## src/rtl/cpu_pkg.sv

```systemverilog
// Shared CPU constants and the MEM/WB pipeline payload type.
package cpu_pkg;

    localparam int unsigned XLEN   = 64;
    localparam int unsigned RIDX_W = 5;

    // Hard-wired zero register; writes to it are dropped.
    localparam int unsigned XZR_IDX = 31;

    // Load transfer sizes in bytes.
    localparam logic [3:0] XFER_B = 4'd1;
    localparam logic [3:0] XFER_H = 4'd2;
    localparam logic [3:0] XFER_W = 4'd4;
    localparam logic [3:0] XFER_D = 4'd8;

    typedef struct packed {
        logic [XLEN-1:0]   alu_result;
        logic [XLEN-1:0]   dm_read_data;
        logic              MemtoReg;
        logic              RegWrite;
        logic [RIDX_W-1:0] rd;
        logic [3:0]        xfer_size;
        logic              load_signed;
    } mem_wb_t;

endpackage

```

## src/rtl/mem_wb_stage_if.sv

```systemverilog
// Memory-stage to writeback-stage handoff bus.
interface mem_wb_stage_if;
    import cpu_pkg::*;

    logic              in_valid;
    logic              in_ready;
    logic [XLEN-1:0]   dm_read_data;
    logic [XLEN-1:0]   alu_result;
    logic              MemtoReg;
    logic              RegWrite;
    logic [RIDX_W-1:0] rd;
    logic [3:0]        xfer_size;
    logic              load_signed;

    modport master (
        output in_valid, dm_read_data, alu_result, MemtoReg, RegWrite, rd,
               xfer_size, load_signed,
        input  in_ready
    );

    modport slave (
        input  in_valid, dm_read_data, alu_result, MemtoReg, RegWrite, rd,
               xfer_size, load_signed,
        output in_ready
    );

endinterface

```

## src/rtl/mem_wb_stage_load_extend.sv

```systemverilog
// Load-width extraction with sign or zero extension to the full datapath.
module load_extend
    import cpu_pkg::*;
(
    input  logic [XLEN-1:0] data,
    input  logic [3:0]      xfer_size,
    input  logic            load_signed,
    output logic [XLEN-1:0] ext
);

    // Unknown size encodings fall through to a full-width load.
    always_comb begin
        ext = data;
        case (xfer_size)
            XFER_B: ext = load_signed ? {{56{data[7]}}, data[7:0]}   : {56'd0, data[7:0]};
            XFER_H: ext = load_signed ? {{48{data[15]}}, data[15:0]} : {48'd0, data[15:0]};
            XFER_W: ext = load_signed ? {{32{data[31]}}, data[31:0]} : {32'd0, data[31:0]};
            default: ext = data;
        endcase
    end

endmodule

```

## src/rtl/mem_wb_stage.sv

```systemverilog
// Writeback stage: MEM/WB register, load extension, writeback mux,
// register-file write gating, forwarding tap and retired counter.
module mem_wb_stage #(
    parameter int unsigned DATA_W  = 64,
    parameter int unsigned REG_AW  = 5,
    parameter int unsigned XZR_IDX = 31,
    parameter int unsigned CNT_W   = 32
) (
    input  logic              clk,
    input  logic              rst_n,
    mem_wb_stage_if.slave     bus,
    input  logic              hold,
    input  logic              flush,
    output logic              wb_we,
    output logic [REG_AW-1:0] wb_rd,
    output logic [DATA_W-1:0] wb_data,
    output logic              fwd_valid,
    output logic [REG_AW-1:0] fwd_rd,
    output logic [DATA_W-1:0] fwd_data,
    output logic [CNT_W-1:0]  retired
);

    cpu_pkg::mem_wb_t mw_q, mw_d;
    logic             valid_q, valid_d;
    logic [CNT_W-1:0] retired_q;
    logic [DATA_W-1:0] load_val;
    logic              live;
    logic              leave;

    assign bus.in_ready = !hold;

    // Next-state of the pipeline register: flush beats hold beats load.
    always_comb begin
        valid_d = valid_q;
        mw_d    = mw_q;
        if (flush) begin
            valid_d = 1'b0;
            mw_d    = '0;
        end else if (!hold) begin
            valid_d = bus.in_valid;
            if (bus.in_valid) begin
                mw_d.alu_result   = bus.alu_result;
                mw_d.dm_read_data = bus.dm_read_data;
                mw_d.MemtoReg     = bus.MemtoReg;
                mw_d.RegWrite     = bus.RegWrite;
                mw_d.rd           = bus.rd;
                mw_d.xfer_size    = bus.xfer_size;
                mw_d.load_signed  = bus.load_signed;
            end
        end
    end

    // MEM/WB pipeline register.
    always_ff @(posedge clk or negedge rst_n) begin
        if (!rst_n) begin
            valid_q <= 1'b0;
            mw_q    <= '0;
        end else begin
            valid_q <= valid_d;
            mw_q    <= mw_d;
        end
    end

    load_extend u_load_extend (
        .data        (mw_q.dm_read_data),
        .xfer_size   (mw_q.xfer_size),
        .load_signed (mw_q.load_signed),
        .ext         (load_val)
    );

    // The entry leaves the stage on an edge with neither hold nor flush.
    assign leave = valid_q & !hold & !flush;
    assign live  = valid_q & mw_q.RegWrite & (mw_q.rd != REG_AW'(XZR_IDX));

    // Writeback mux and write/forward gating; forwarding ignores hold.
    always_comb begin
        wb_data   = mw_q.MemtoReg ? load_val : mw_q.alu_result;
        wb_rd     = mw_q.rd;
        wb_we     = live & !hold & !flush;
        fwd_valid = live;
        fwd_rd    = mw_q.rd;
        fwd_data  = wb_data;
    end

    // Retired-instruction counter, wraps naturally.
    always_ff @(posedge clk or negedge rst_n) begin
        if (!rst_n) begin
            retired_q <= '0;
        end else if (leave) begin
            retired_q <= retired_q + CNT_W'(1);
        end
    end

    assign retired = retired_q;

endmodule

```

## src/flat_wrapper.sv

```systemverilog
// flat-port wrapper written by rule: the top's interface ports become plain ports
module mem_wb_stage_flat 
#(
    parameter int unsigned DATA_W  = 64,
    parameter int unsigned REG_AW  = 5,
    parameter int unsigned XZR_IDX = 31,
    parameter int unsigned CNT_W   = 32
)
  (clk, rst_n, hold, flush, wb_we, wb_rd, wb_data, fwd_valid, fwd_rd, fwd_data, retired, bus_in_valid, bus_dm_read_data, bus_alu_result, bus_MemtoReg, bus_RegWrite, bus_rd, bus_xfer_size, bus_load_signed, bus_in_ready);
  mem_wb_stage_if bus_i ();
  input  logic clk;
  input  logic rst_n;
  input  logic hold;
  input  logic flush;
  output logic wb_we;
  output logic [REG_AW-1:0] wb_rd;
  output logic [DATA_W-1:0] wb_data;
  output logic fwd_valid;
  output logic [REG_AW-1:0] fwd_rd;
  output logic [DATA_W-1:0] fwd_data;
  output logic [CNT_W-1:0] retired;
  input wire logic [$bits(bus_i.in_valid)-1:0] bus_in_valid;
  input wire logic [$bits(bus_i.dm_read_data)-1:0] bus_dm_read_data;
  input wire logic [$bits(bus_i.alu_result)-1:0] bus_alu_result;
  input wire logic [$bits(bus_i.MemtoReg)-1:0] bus_MemtoReg;
  input wire logic [$bits(bus_i.RegWrite)-1:0] bus_RegWrite;
  input wire logic [$bits(bus_i.rd)-1:0] bus_rd;
  input wire logic [$bits(bus_i.xfer_size)-1:0] bus_xfer_size;
  input wire logic [$bits(bus_i.load_signed)-1:0] bus_load_signed;
  output wire logic [$bits(bus_i.in_ready)-1:0] bus_in_ready;
  assign bus_i.in_valid = bus_in_valid;
  assign bus_i.dm_read_data = bus_dm_read_data;
  assign bus_i.alu_result = bus_alu_result;
  assign bus_i.MemtoReg = bus_MemtoReg;
  assign bus_i.RegWrite = bus_RegWrite;
  assign bus_i.rd = bus_rd;
  assign bus_i.xfer_size = bus_xfer_size;
  assign bus_i.load_signed = bus_load_signed;
  assign bus_in_ready = bus_i.in_ready;
  mem_wb_stage #(.DATA_W(DATA_W), .REG_AW(REG_AW), .XZR_IDX(XZR_IDX), .CNT_W(CNT_W)) u_core (.clk(clk), .rst_n(rst_n), .bus(bus_i), .hold(hold), .flush(flush), .wb_we(wb_we), .wb_rd(wb_rd), .wb_data(wb_data), .fwd_valid(fwd_valid), .fwd_rd(fwd_rd), .fwd_data(fwd_data), .retired(retired));
endmodule
```

## config.mk

```make
export PLATFORM = asap7
export DESIGN_NAME = mem_wb_stage_flat
export DESIGN_NICKNAME = d
export VERILOG_FILES = /design/src/rtl/cpu_pkg.sv /design/src/rtl/mem_wb_stage_if.sv /design/src/rtl/mem_wb_stage_load_extend.sv /design/src/rtl/mem_wb_stage.sv /design/src/flat_wrapper.sv
export SDC_FILE = /design/constraint.sdc
export NUM_CORES = 1
export LEC_CHECK = 0
export ABC_CLOCK_PERIOD_IN_PS = 420
export BUFFER_PORTS_ARGS = -buffer_cell BUFx2_ASAP7_75t_R
export CAP_MARGIN = 20
export CELL_PAD_IN_SITES_DETAIL_PLACEMENT = 2
export CELL_PAD_IN_SITES_GLOBAL_PLACEMENT = 2
export CORE_MARGIN = 2
export CORE_UTILIZATION = 30
export CORNER = TC
export DETAILED_ROUTE_END_ITERATION = 8
export HOLD_SLACK_MARGIN = 6.0
export PLACE_DENSITY_LB_ADDON = 0.1
export SETUP_SLACK_MARGIN = 10.0
export SLEW_MARGIN = 10
export SYNTH_ARGS = -nofsm -noshare
export SYNTH_HDL_FRONTEND = slang
export SYNTH_SLANG_ARGS = --single-unit
```

## constraint.sdc

```tcl
# times in ps, capacitances in fF
create_clock -name clk -period 420 [get_ports clk]
set_clock_uncertainty 10 [all_clocks]
set_input_delay 84 -clock clk [delete_from_list [all_inputs] [get_ports clk]]
set_output_delay 84 -clock clk [all_outputs]
set_load 0.5 [all_outputs]
```

==> results of run 1 <==
==> worst max-delay path: stages, from the launching register on <==
cell         delay [ps]
DFFASRHQNx1          71
NAND2x1              18
OR4x1                39
AO21x1               30
AND3x4               41
BUFx12f              24
AOI22x1              22
BUFx3                27
==> final timing paths <==
path | end | slack [ps]
worst max-delay path | fwd_data[48] | -41
worst min-delay path | u_core.fwd_rd[1] | 14
worst max register to register | u_core.retired[24] | 106
worst min register to register | u_core.retired[29] | 52
max in group asynchronous | u_core.mw_q[69] | 225
min in group asynchronous | u_core.mw_q[106] | 24
==> registers in the layout, summed over array words and instances (netlist names) <==
name,flops
u_core.mw_q,135
u_core.fwd_rd,5
u_core.retired,32
u_core.valid_q,1
==> power by group <==
group / switching [W] / internal [W]
clock: 0.000172 / 0.000226
sequential: 0.0000252 / 0.000356
combinational: 0.000120 / 0.000132
==> cell usage in the layout (no fill, tap or decap), types with 8 or more instances in the layout <==
cell type,synthesis,final
BUFx3,1,109
BUFx10,0,19
TIEHIx1,1,173
OR2x2,38,38
BUFx2,138,367
OR3x1,16,16
BUFx6f,1,9
AOI22x1,32,32
AO32x1,140,140
AOI21x1,31,31
OA21x2,12,12
XNOR2x2,15,15
INVx1,176,175
NOR2x1,8,8
OR4x1,10,10
DFFASRHQNx1,173,173
NAND2x1,10,9
OA211x2,25,25
==> logic make-up after synthesis <==
group | count (synthesis) | share of synthesized area (%)
buf+inv | 316 | 14.4
flops | 173 | 52.3
xor+xnor | 19 | 2.47
other cells | 1 | 0.0349
simple gates | 100 | 7.27
compound gates | 247 | 23.5
==> through the flow <==
stage | hold slack [ps] | util (%) | setup slack, ps | cell area, sq um
final | 14.0 | 41.3 | -41.2 | 170
after global routing | 6.13 | 41.3 | -58.3 | 170
after CTS | 6.04 | 41.1 | -41.6 | 169
after detailed placement | 52.2 | 36.9 | 32.8 | 152
after global placement | 52.1 | 36.9 | 36.6 | 152
after floorplan | 48.5 | - | 41.0 | 133
==> layer usage <==
layer	wire length, um	vias to the layer above	track usage (%)
M7	0	-	0
M6	0	0	0
M5	262	0	3.34
M4	388	190	3.61
M3	1970	600	16.2
M2	1600	5927	17.9
M1	-	3793	-
==> cell type report <==
type	count	area (sq um)
multi-input cells	366	41.9
tie cells	173	7.57
fillers	2622	242
inverters	176	7.71
well taps	150	4.37
repair buffers	483	38.2
flip-flops and latches	173	65.6
clock buffers	29	4.81
==> repair_timing <==
item / in CTS / in global routing
pin swaps: 30 / 11
cloned: 3 / 0
setup buffers: 2 / 3
hold endpoints to repair: 143 / 6
setup endpoints to repair: 112 / 114
gates resized for setup: 100 / 15
hold buffers: 137 / 5
==> out/results.ini, run 1 <==
[floorplanning]
placementRows = 75
die_area_sq_um = 597
die_x_um = 24.4
core_area_sq_um = 412
io_pins = 318
dieHeight_um = 24.4
start_util_pct = 30.4

[pwr]
leakagePower_nw = 127
p_per_area_nw_per_um2 = 6060
power.total_w = 0.00103
ir_worst_vdd_uv = 2450

[logic_synthesis]
synth_common_cells = INVx1, DFFASRHQNx1, AO32x1, BUFx2, OR2x2
netlist_instances = 856
ys_ff_latch = 173
seq_area_frac_synth_pct = 52.3
synth_area_per_cell_sq_um = 0.146
synth_top_area_share_pct = 52.3
yosys_warnings = 1
async_reset_ff_share_pct = 100
ys.flop_type = DFFASRHQNx1
yosysMostFrequentCell = INVx1
yosys.area.top_type = DFFASRHQNx1
syn_area_sq_um = 125
synth_area_leaders = DFFASRHQNx1, AO32x1, BUFx2
synth_cell_types = 27

[detailed_routing]
ant_nets = 0
vias_per_cell = 6.78
totalWireLength_mm = 4.23
drc_errors = 0
first_pass_iters = 4
vias = 10510
first_iter_violations = 221
post_drt_wl_per_cell_um = 2.73

[placed_design]
placed_cells = 1371
io_buffers = 317
gp_congestion = 0.539
dp_hpwl_mm = 2.87

[clock_network]
clock_tree.root_cell = BUFx4
clk_latency_ps = 87
h-tree-depth = 4
cts_buffers = 17
cts.path.max_buffers = 2
cts_tree = built
cts.clk_slew.worst_paths_ps = 15
cts_num_sinks = 173

[min_path]
worstHoldStart = bus_rd[1]
min_path_type = primary input to flop
hold_depth = 2

[outcome]
status = finished, violations left
violations = negative setup slack

[grt]
grt_pass1_wl_mm = 6.18
grt_pass1_vias = 10148
track_usage_pct = 8.33
grt_max_degree = 121
overflow = 0

[critical_path]
r2r_start = u_core.retired[9]
critPathMaxFanout = 8
critPathLaunchType = flop
critPathLaunch = u_core.mw_q[4]
crit_type = flop to output pin
cp.arrival_ps = 367
cp_data_required_time_ps = 326
worstRegToRegCells = 5
endpoint_kind = output pin

[timing]
worst_pin_slew_ps = 236
relSlewSlack_pct = 26.3
setup_ws_ps = -41.2
fin_crit_sh_pct = 110
slew_viol_final = 0
min_period_ps = 461
rsz0062_at_grt = true
hold_violations = 0
fmax_ghz = 2.17
finalSetupTns_ps = -3459
setup_violations = 112

[final_layout]
area_growth_pct = 35.7
nets = 1535
drive_gt1_share_pct = 43.9
insertedDiodeCount = 0
fin_cells = 1550

[job]
maxCapViolations = 0

No activity file was read; power rests on OpenSTA's default activity.
==> inputs of run 2 (changes only) <==
--- a/config.mk
+++ b/config.mk
@@ -5,6 +5,7 @@
 export SDC_FILE = /design/constraint.sdc
 export NUM_CORES = 1
 export LEC_CHECK = 0
+export ABC_AREA = 1
 export ABC_CLOCK_PERIOD_IN_PS = 420
 export BUFFER_PORTS_ARGS = -buffer_cell BUFx2_ASAP7_75t_R
 export CAP_MARGIN = 20
==> out/results.ini, run 2 <==
[floorplanning]
dieHeight_um = 25.3
start_util_pct = 30.4
die_x_um = 25.3
core_area_sq_um = 446
die_area_sq_um = 638
placementRows = 78
io_pins = 318

[critical_path]
cp_slowest_stage_delay_ps = 75
critPathLaunchType = flop
cp_data_required_time_ps = 326
endpoint_kind = output pin
path_cells = INVx2 > NAND2x1 > AOI21x1 > NOR2x1 > BUFx10 > AOI21x1 > AOI21x1 > BUFx3
critPathMaxFanout = 32
crit_path_frequent_cell = AOI21x1
crit_type = flop to output pin
cp.arrival_ps = 357
cp_slowest_cell = DFFASRHQNx1

[timing]
slew_viol_final = 0
relSlewSlack_pct = 48.2
rsz0062_at_grt = true
fmax_ghz = 2.22
holdWs_ps = 16.9
fin_crit_sh_pct = 107
hold_violations = 0
min_period_ps = 451
setup_violations = 102
setup_ws_ps = -31.0
finalSetupTns_ps = -2162
worst_pin_slew_ps = 166

[pwr]
power.total_w = 0.00101
ir_worst_vdd_uv = 2570
p_per_area_nw_per_um2 = 5560
leakagePower_nw = 135

[final_layout]
seqCellArea_sq_um = 65.6
final_common_cell = BUFx2
drive_gt1_share_pct = 41.4
top_register = u_core.mw_q
fin_cells = 1662
nets = 1638
area_growth_pct = 34.7
multi_input_area_sq_um = 52.5
largest_register_ffs = 135
fillers = 2832
insertedDiodeCount = 0
layout_common_cells = BUFx2, INVx1, DFFASRHQNx1, TIEHIx1, AO22x1

[grt]
track_usage_pct = 8.28
grt_pass1_wl_mm = 6.50
grt_max_degree = 116
grt_pass1_vias = 10413
overflow = 0

[logic_synthesis]
synth_cell_types = 31
yosys.area_share.simple_pct = 11.0
async_reset_ff_share_pct = 100
yosysMostFrequentCell = INVx1
syn_area_sq_um = 135
synth-compound-area-share_pct = 25.5
yosys.area.top_type = DFFASRHQNx1
synth_common_cells = INVx1, DFFASRHQNx1, AO22x1, BUFx2, AOI21x1
synth_top_area_share_pct = 48.4
yosys_warnings = 1
ys_ff_latch = 173
netlist_instances = 939
synth_area_leaders = DFFASRHQNx1, AO22x1, AOI21x1
synth_fa_ha_area_share_pct = 0
synth-xor-area-share_pct = 2.01
ys.flop_type = DFFASRHQNx1
seq_area_frac_synth_pct = 48.4
synth_comb_area_leader = compound AO/OA/AOI/OAI gates
synth_area_per_cell_sq_um = 0.144

[outcome]
status = finished, violations left
violations = negative setup slack

[detailed_routing]
ant_nets = 0
vias = 10637
post_drt_wl_per_cell_um = 2.68
totalWireLength_mm = 4.45
drc_errors = 0
vias_per_cell = 6.40
first_iter_violations = 130
first_pass_iters = 3

[clock_network]
cts_buffers = 17
cts_num_sinks = 173
clock_tree.root_cell = BUFx4
cts.clk_slew.worst_paths_ps = 17
h-tree-depth = 4
clk_latency_ps = 92
cts.path.max_buffers = 2
cts_tree = built

[placed_design]
io_buffers = 317
gp_congestion = 0.550
dp_slack_ps = 58.1
dp_hpwl_mm = 3.18
placed_cells = 1472

[min_path]
min_path_type = primary input to asynchronous set/reset pin

[job]
maxCapViolations = 0

run 2: changes by cell type after synthesis, moves of 37 or more:
cell,change
AND2x2,+37
AO22x1,+140
AO32x1,-140
AOI21x1,+48
NOR2x1,+48
OR2x2,-37
run 2: final timing paths:
path / from / end / slack (ps) / depth (start not counted)
min in group clk: bus_alu_result[21] / u_core.mw_q[97] / 18 / 3
worst max register to register: u_core.retired[0] / u_core.retired[17] / 125 / 6
worst max-delay path: u_core.mw_q[2] / wb_data[46] / -31 / 8
max in group asynchronous: rst_n / u_core.fwd_rd[2] / 279 / 4
worst min register to register: u_core.mw_q[79] / u_core.mw_q[79] / 61 / 2
worst min-delay path: rst_n / u_core.mw_q[69] / 17 / 3
run 2: where the power goes:
group / internal, W / switching, W / total (W)
Sequential: 0.000334 / 0.0000161 / 0.000350
Combinational: 0.000118 / 0.000115 / 0.000232
Clock: 0.000241 / 0.000191 / 0.000432
Total: 0.000692 / 0.000322 / 0.00101
run 2: logic make-up (layout without fill, tap and decap cells):
group	count (synthesis)	in the layout
flip-flops	173	173
AND/OR/NAND/NOR	158	158
AO/OA/AOI/OAI	278	278
XOR/XNOR	17	17
buffers and inverters	312	707
other	1	173
run 2: cell type report:
class	count	share of cell area, %
well taps	156	2.49
repair buffers	489	21.2
multi-input cells	453	28.8
clock buffers	25	2.64
inverters	186	4.51
clock inverters	7	0.304
flip-flops and latches	173	35.9
tie cells	173	4.15
run 2: repair_timing:
item                                   CTS  global route
setup endpoints to repair              128           128
pin swaps                               21            13
cloned                                   2             2
hold buffers                           144             0
endpoints found under the hold margin  179             0
resized for setup                       51            46
setup buffers                            5             5
run 2: metrics by stage:
step | utilization [%] | instance area, sq um
after global routing | 40.9 | 183
after CTS | 40.5 | 181
after floorplan | - | 143
after global placement | 36.5 | 163
after detailed placement | 36.5 | 163
final | 40.9 | 183
run 2: critical path, delay by kind of cell, from the launching register on:
family	cells	cell delay (ps)
AND/OR/NAND/NOR	2	36
flip-flops	1	75
buffers and inverters	3	74
AO/OA/AOI/OAI	3	68
run 2: routing by layer:
layer  GRT usage [%]  vias to the layer above  wire (um)  part of all wire (%)
M1                 -                     3916          -                     -
M7                 0                        -          0                     0
M2              17.4                     6014       1720                    39
M5              3.74                        0        292                   6.6
M4              4.33                      194        404                   9.1
M3              15.5                      513       2040                    46
M6                 0                        0          0                     0
==> inputs of run 3 (changes only) <==
--- a/config.mk
+++ b/config.mk
@@ -5,17 +5,18 @@
 export SDC_FILE = /design/constraint.sdc
 export NUM_CORES = 1
 export LEC_CHECK = 0
-export ABC_AREA = 1
+export ABC_AREA = 0
 export ABC_CLOCK_PERIOD_IN_PS = 420
 export BUFFER_PORTS_ARGS = -buffer_cell BUFx2_ASAP7_75t_R
 export CAP_MARGIN = 20
 export CELL_PAD_IN_SITES_DETAIL_PLACEMENT = 2
 export CELL_PAD_IN_SITES_GLOBAL_PLACEMENT = 2
+export CORE_ASPECT_RATIO = 0.75
 export CORE_MARGIN = 2
 export CORE_UTILIZATION = 30
 export CORNER = TC
 export DETAILED_ROUTE_END_ITERATION = 8
-export HOLD_SLACK_MARGIN = 6.0
+export HOLD_SLACK_MARGIN = 2.0
 export PLACE_DENSITY_LB_ADDON = 0.1
 export SETUP_SLACK_MARGIN = 10.0
 export SLEW_MARGIN = 10
==> out/results.ini, run 3 (synthesis results as in run 1) <==
[critical_path]
worstRegToRegCells = 5
cp_data_required_time_ps = 326
critical_path_depth = 8
cp.arrival_ps = 358
cp_slowest_cell = DFFASRHQNx1
reg2reg_to = u_core.retired[24]
crit_type = flop to output pin
cp-endpoint = fwd_data[45]
r2r_start = u_core.retired[12]
cp_slowest_stage_delay_ps = 60
critPathBufInv = 3
path_cells = BUFx3 > NAND2x2 > OR4x1 > AO21x1 > AND3x2 > BUFx12f > AOI22x1 > BUFx3
crit_path_frequent_cell = BUFx3
critPathLaunchType = flop
endpoint_kind = output pin
critPathMaxFanout = 19
path_delay_family = simple AND/OR/NAND/NOR gates
reg2reg_slack_ps = 106
critPathLaunch = u_core.mw_q[3]

[floorplanning]
dieHeight_um = 21.7
die_area_sq_um = 599
core_area_sq_um = 407
placementRows = 64
io_pins = 318
start_util_pct = 30.8
die_x_um = 27.6

[final_layout]
fin_cells = 1389
fillers = 2481
top_register = u_core.mw_q
seqCellArea_sq_um = 65.6
largest_register_ffs = 135
nets = 1394
drive_gt1_share_pct = 37.8
multi_input_area_sq_um = 41.9
layout_common_cells = BUFx2, INVx1, DFFASRHQNx1, TIEHIx1, AO32x1
insertedDiodeCount = 0
final_common_cell = BUFx2
utilization_pct = 39.8
area_growth_pct = 29.3

[clock_network]
cts_buffers = 17
clk_latency_ps = 81
cts_tree = built
cts.path.max_buffers = 2
h-tree-depth = 4
cts_num_sinks = 173
clock_tree.root_cell = BUFx8
cts.clk_slew.worst_paths_ps = 13

[detailed_routing]
vias = 9872
vias_per_cell = 7.11
post_drt_wl_per_cell_um = 2.93
totalWireLength_mm = 4.07
route.layer.m2.wl_mm = 1.55
wl_m4_um = 440
drc_errors = 0
wl_m3_mm = 1.74
first_iter_violations = 282
ant_nets = 0
first_pass_iters = 4

[placed_design]
dp_hpwl_mm = 2.92
gp_congestion = 0.543
io_buffers = 317
placed_cells = 1350

[grt]
track_usage_pct = 8.06
grt_max_degree = 141
grt_pass1_wl_mm = 5.95
grt_pass1_vias = 9367
overflow = 0

[pwr]
ir_worst_vdd_uv = 2320
leakagePower_nw = 122
power.total_w = 0.00116
p_per_area_nw_per_um2 = 7180

[timing]
min_period_ps = 452
rsz0062_at_grt = true
setup_ws_ps = -32.5
relSlewSlack_pct = 32.6
worst_pin_slew_ps = 216
setup_violations = 112
fmax_ghz = 2.21
slew_viol_final = 0
hold_violations = 0
fin_crit_sh_pct = 108

[outcome]
status = finished, violations left
violations = negative setup slack

[min_path]
min_path_type = primary input to flop

[job]
maxCapViolations = 0

==> run 3: cell types whose count changed in the layout (fill, tap and decap cells not counted), sizes merged, moves of 24 or more <==
| cell | before | now |
|---|---|---|
| BUF | 514 | 370 |
| AO22 | 140 | 0 |
| AO32 | 0 | 140 |
| NOR2 | 60 | 8 |
| AOI21 | 79 | 31 |
| AND2 | 43 | 6 |
| OR2 | 1 | 38 |
| NAND2 | 35 | 10 |
| OA211 | 1 | 25 |
==> run 3: worst register-to-register path, stage by stage, from the launching register on <==
cell         delay, ps
DFFASRHQNx1         69
OR5x1               64
OR4x1               49
OR2x2               40
OR4x1               46
XNOR2x1             14
==> run 3: worst min-delay path by stage <==
stage | endpoint | start | cells past startpoint | slack, ps
floorplan | u_core.retired[14] | u_core.retired[14] | 1 | 48
global placement | u_core.retired[14] | u_core.retired[14] | 1 | 52
detailed placement | u_core.retired[14] | u_core.retired[14] | 1 | 53
CTS | u_core.retired[9] | rst_n | 1 | 3
global route | u_core.fwd_rd[3] | bus_rd[3] | 2 | 9
finish | u_core.valid_q | flush | 2 | 14
==> run 3: final cells by class <==
class                      instances  area share, %
sequential                       173           40.5
inverter                         176           4.75
tap                              128           2.30
multi-input combinational        366           25.8
clock buffer                      28           4.33
timing repair buffer             342           17.5
tie                              173           4.67
clock inverter                     3          0.144
==> run 3: what timing repair did <==
action	4_1_cts	5_1_grt
hold buffers	0	1
pin swaps	19	15
hold endpoints to repair	0	6
setup buffers	5	0
resized for setup	114	20
setup endpoints to repair	112	128
gates cloned	1	0
==> run 3: per-stage QoR <==
step                hold slack [ps]  worst slack, ps  setup TNS (ps)  cell area (sq um)
finish                         14.1            -32.5           -2654                162
detailed placement             53.2             40.6               0                151
floorplan                      48.5             41.0               0                133
CTS                            2.51            -30.5           -2864                161
global placement               52.1             43.8               0                151
global route                   8.74            -46.8           -4434                162
==> run 3: per-layer routing <==
metal | vias up | share of wire, % | GRT usage, %
M2 | 5527 | 38 | 17.1
M7 | - | 0 | 0
M5 | 0 | 8.2 | 4.25
M1 | 3514 | - | -
M3 | 587 | 43 | 13.8
M6 | 0 | 0 | 0
M4 | 244 | 11 | 4.93
==> run 3: where the power goes <==
group	switching, W	total [W]	internal, W
combinational	0.000112	0.000232	0.000119
clock	0.000202	0.000549	0.000347
sequential	0.0000252	0.000382	0.000357
total	0.000339	0.00116	0.000823
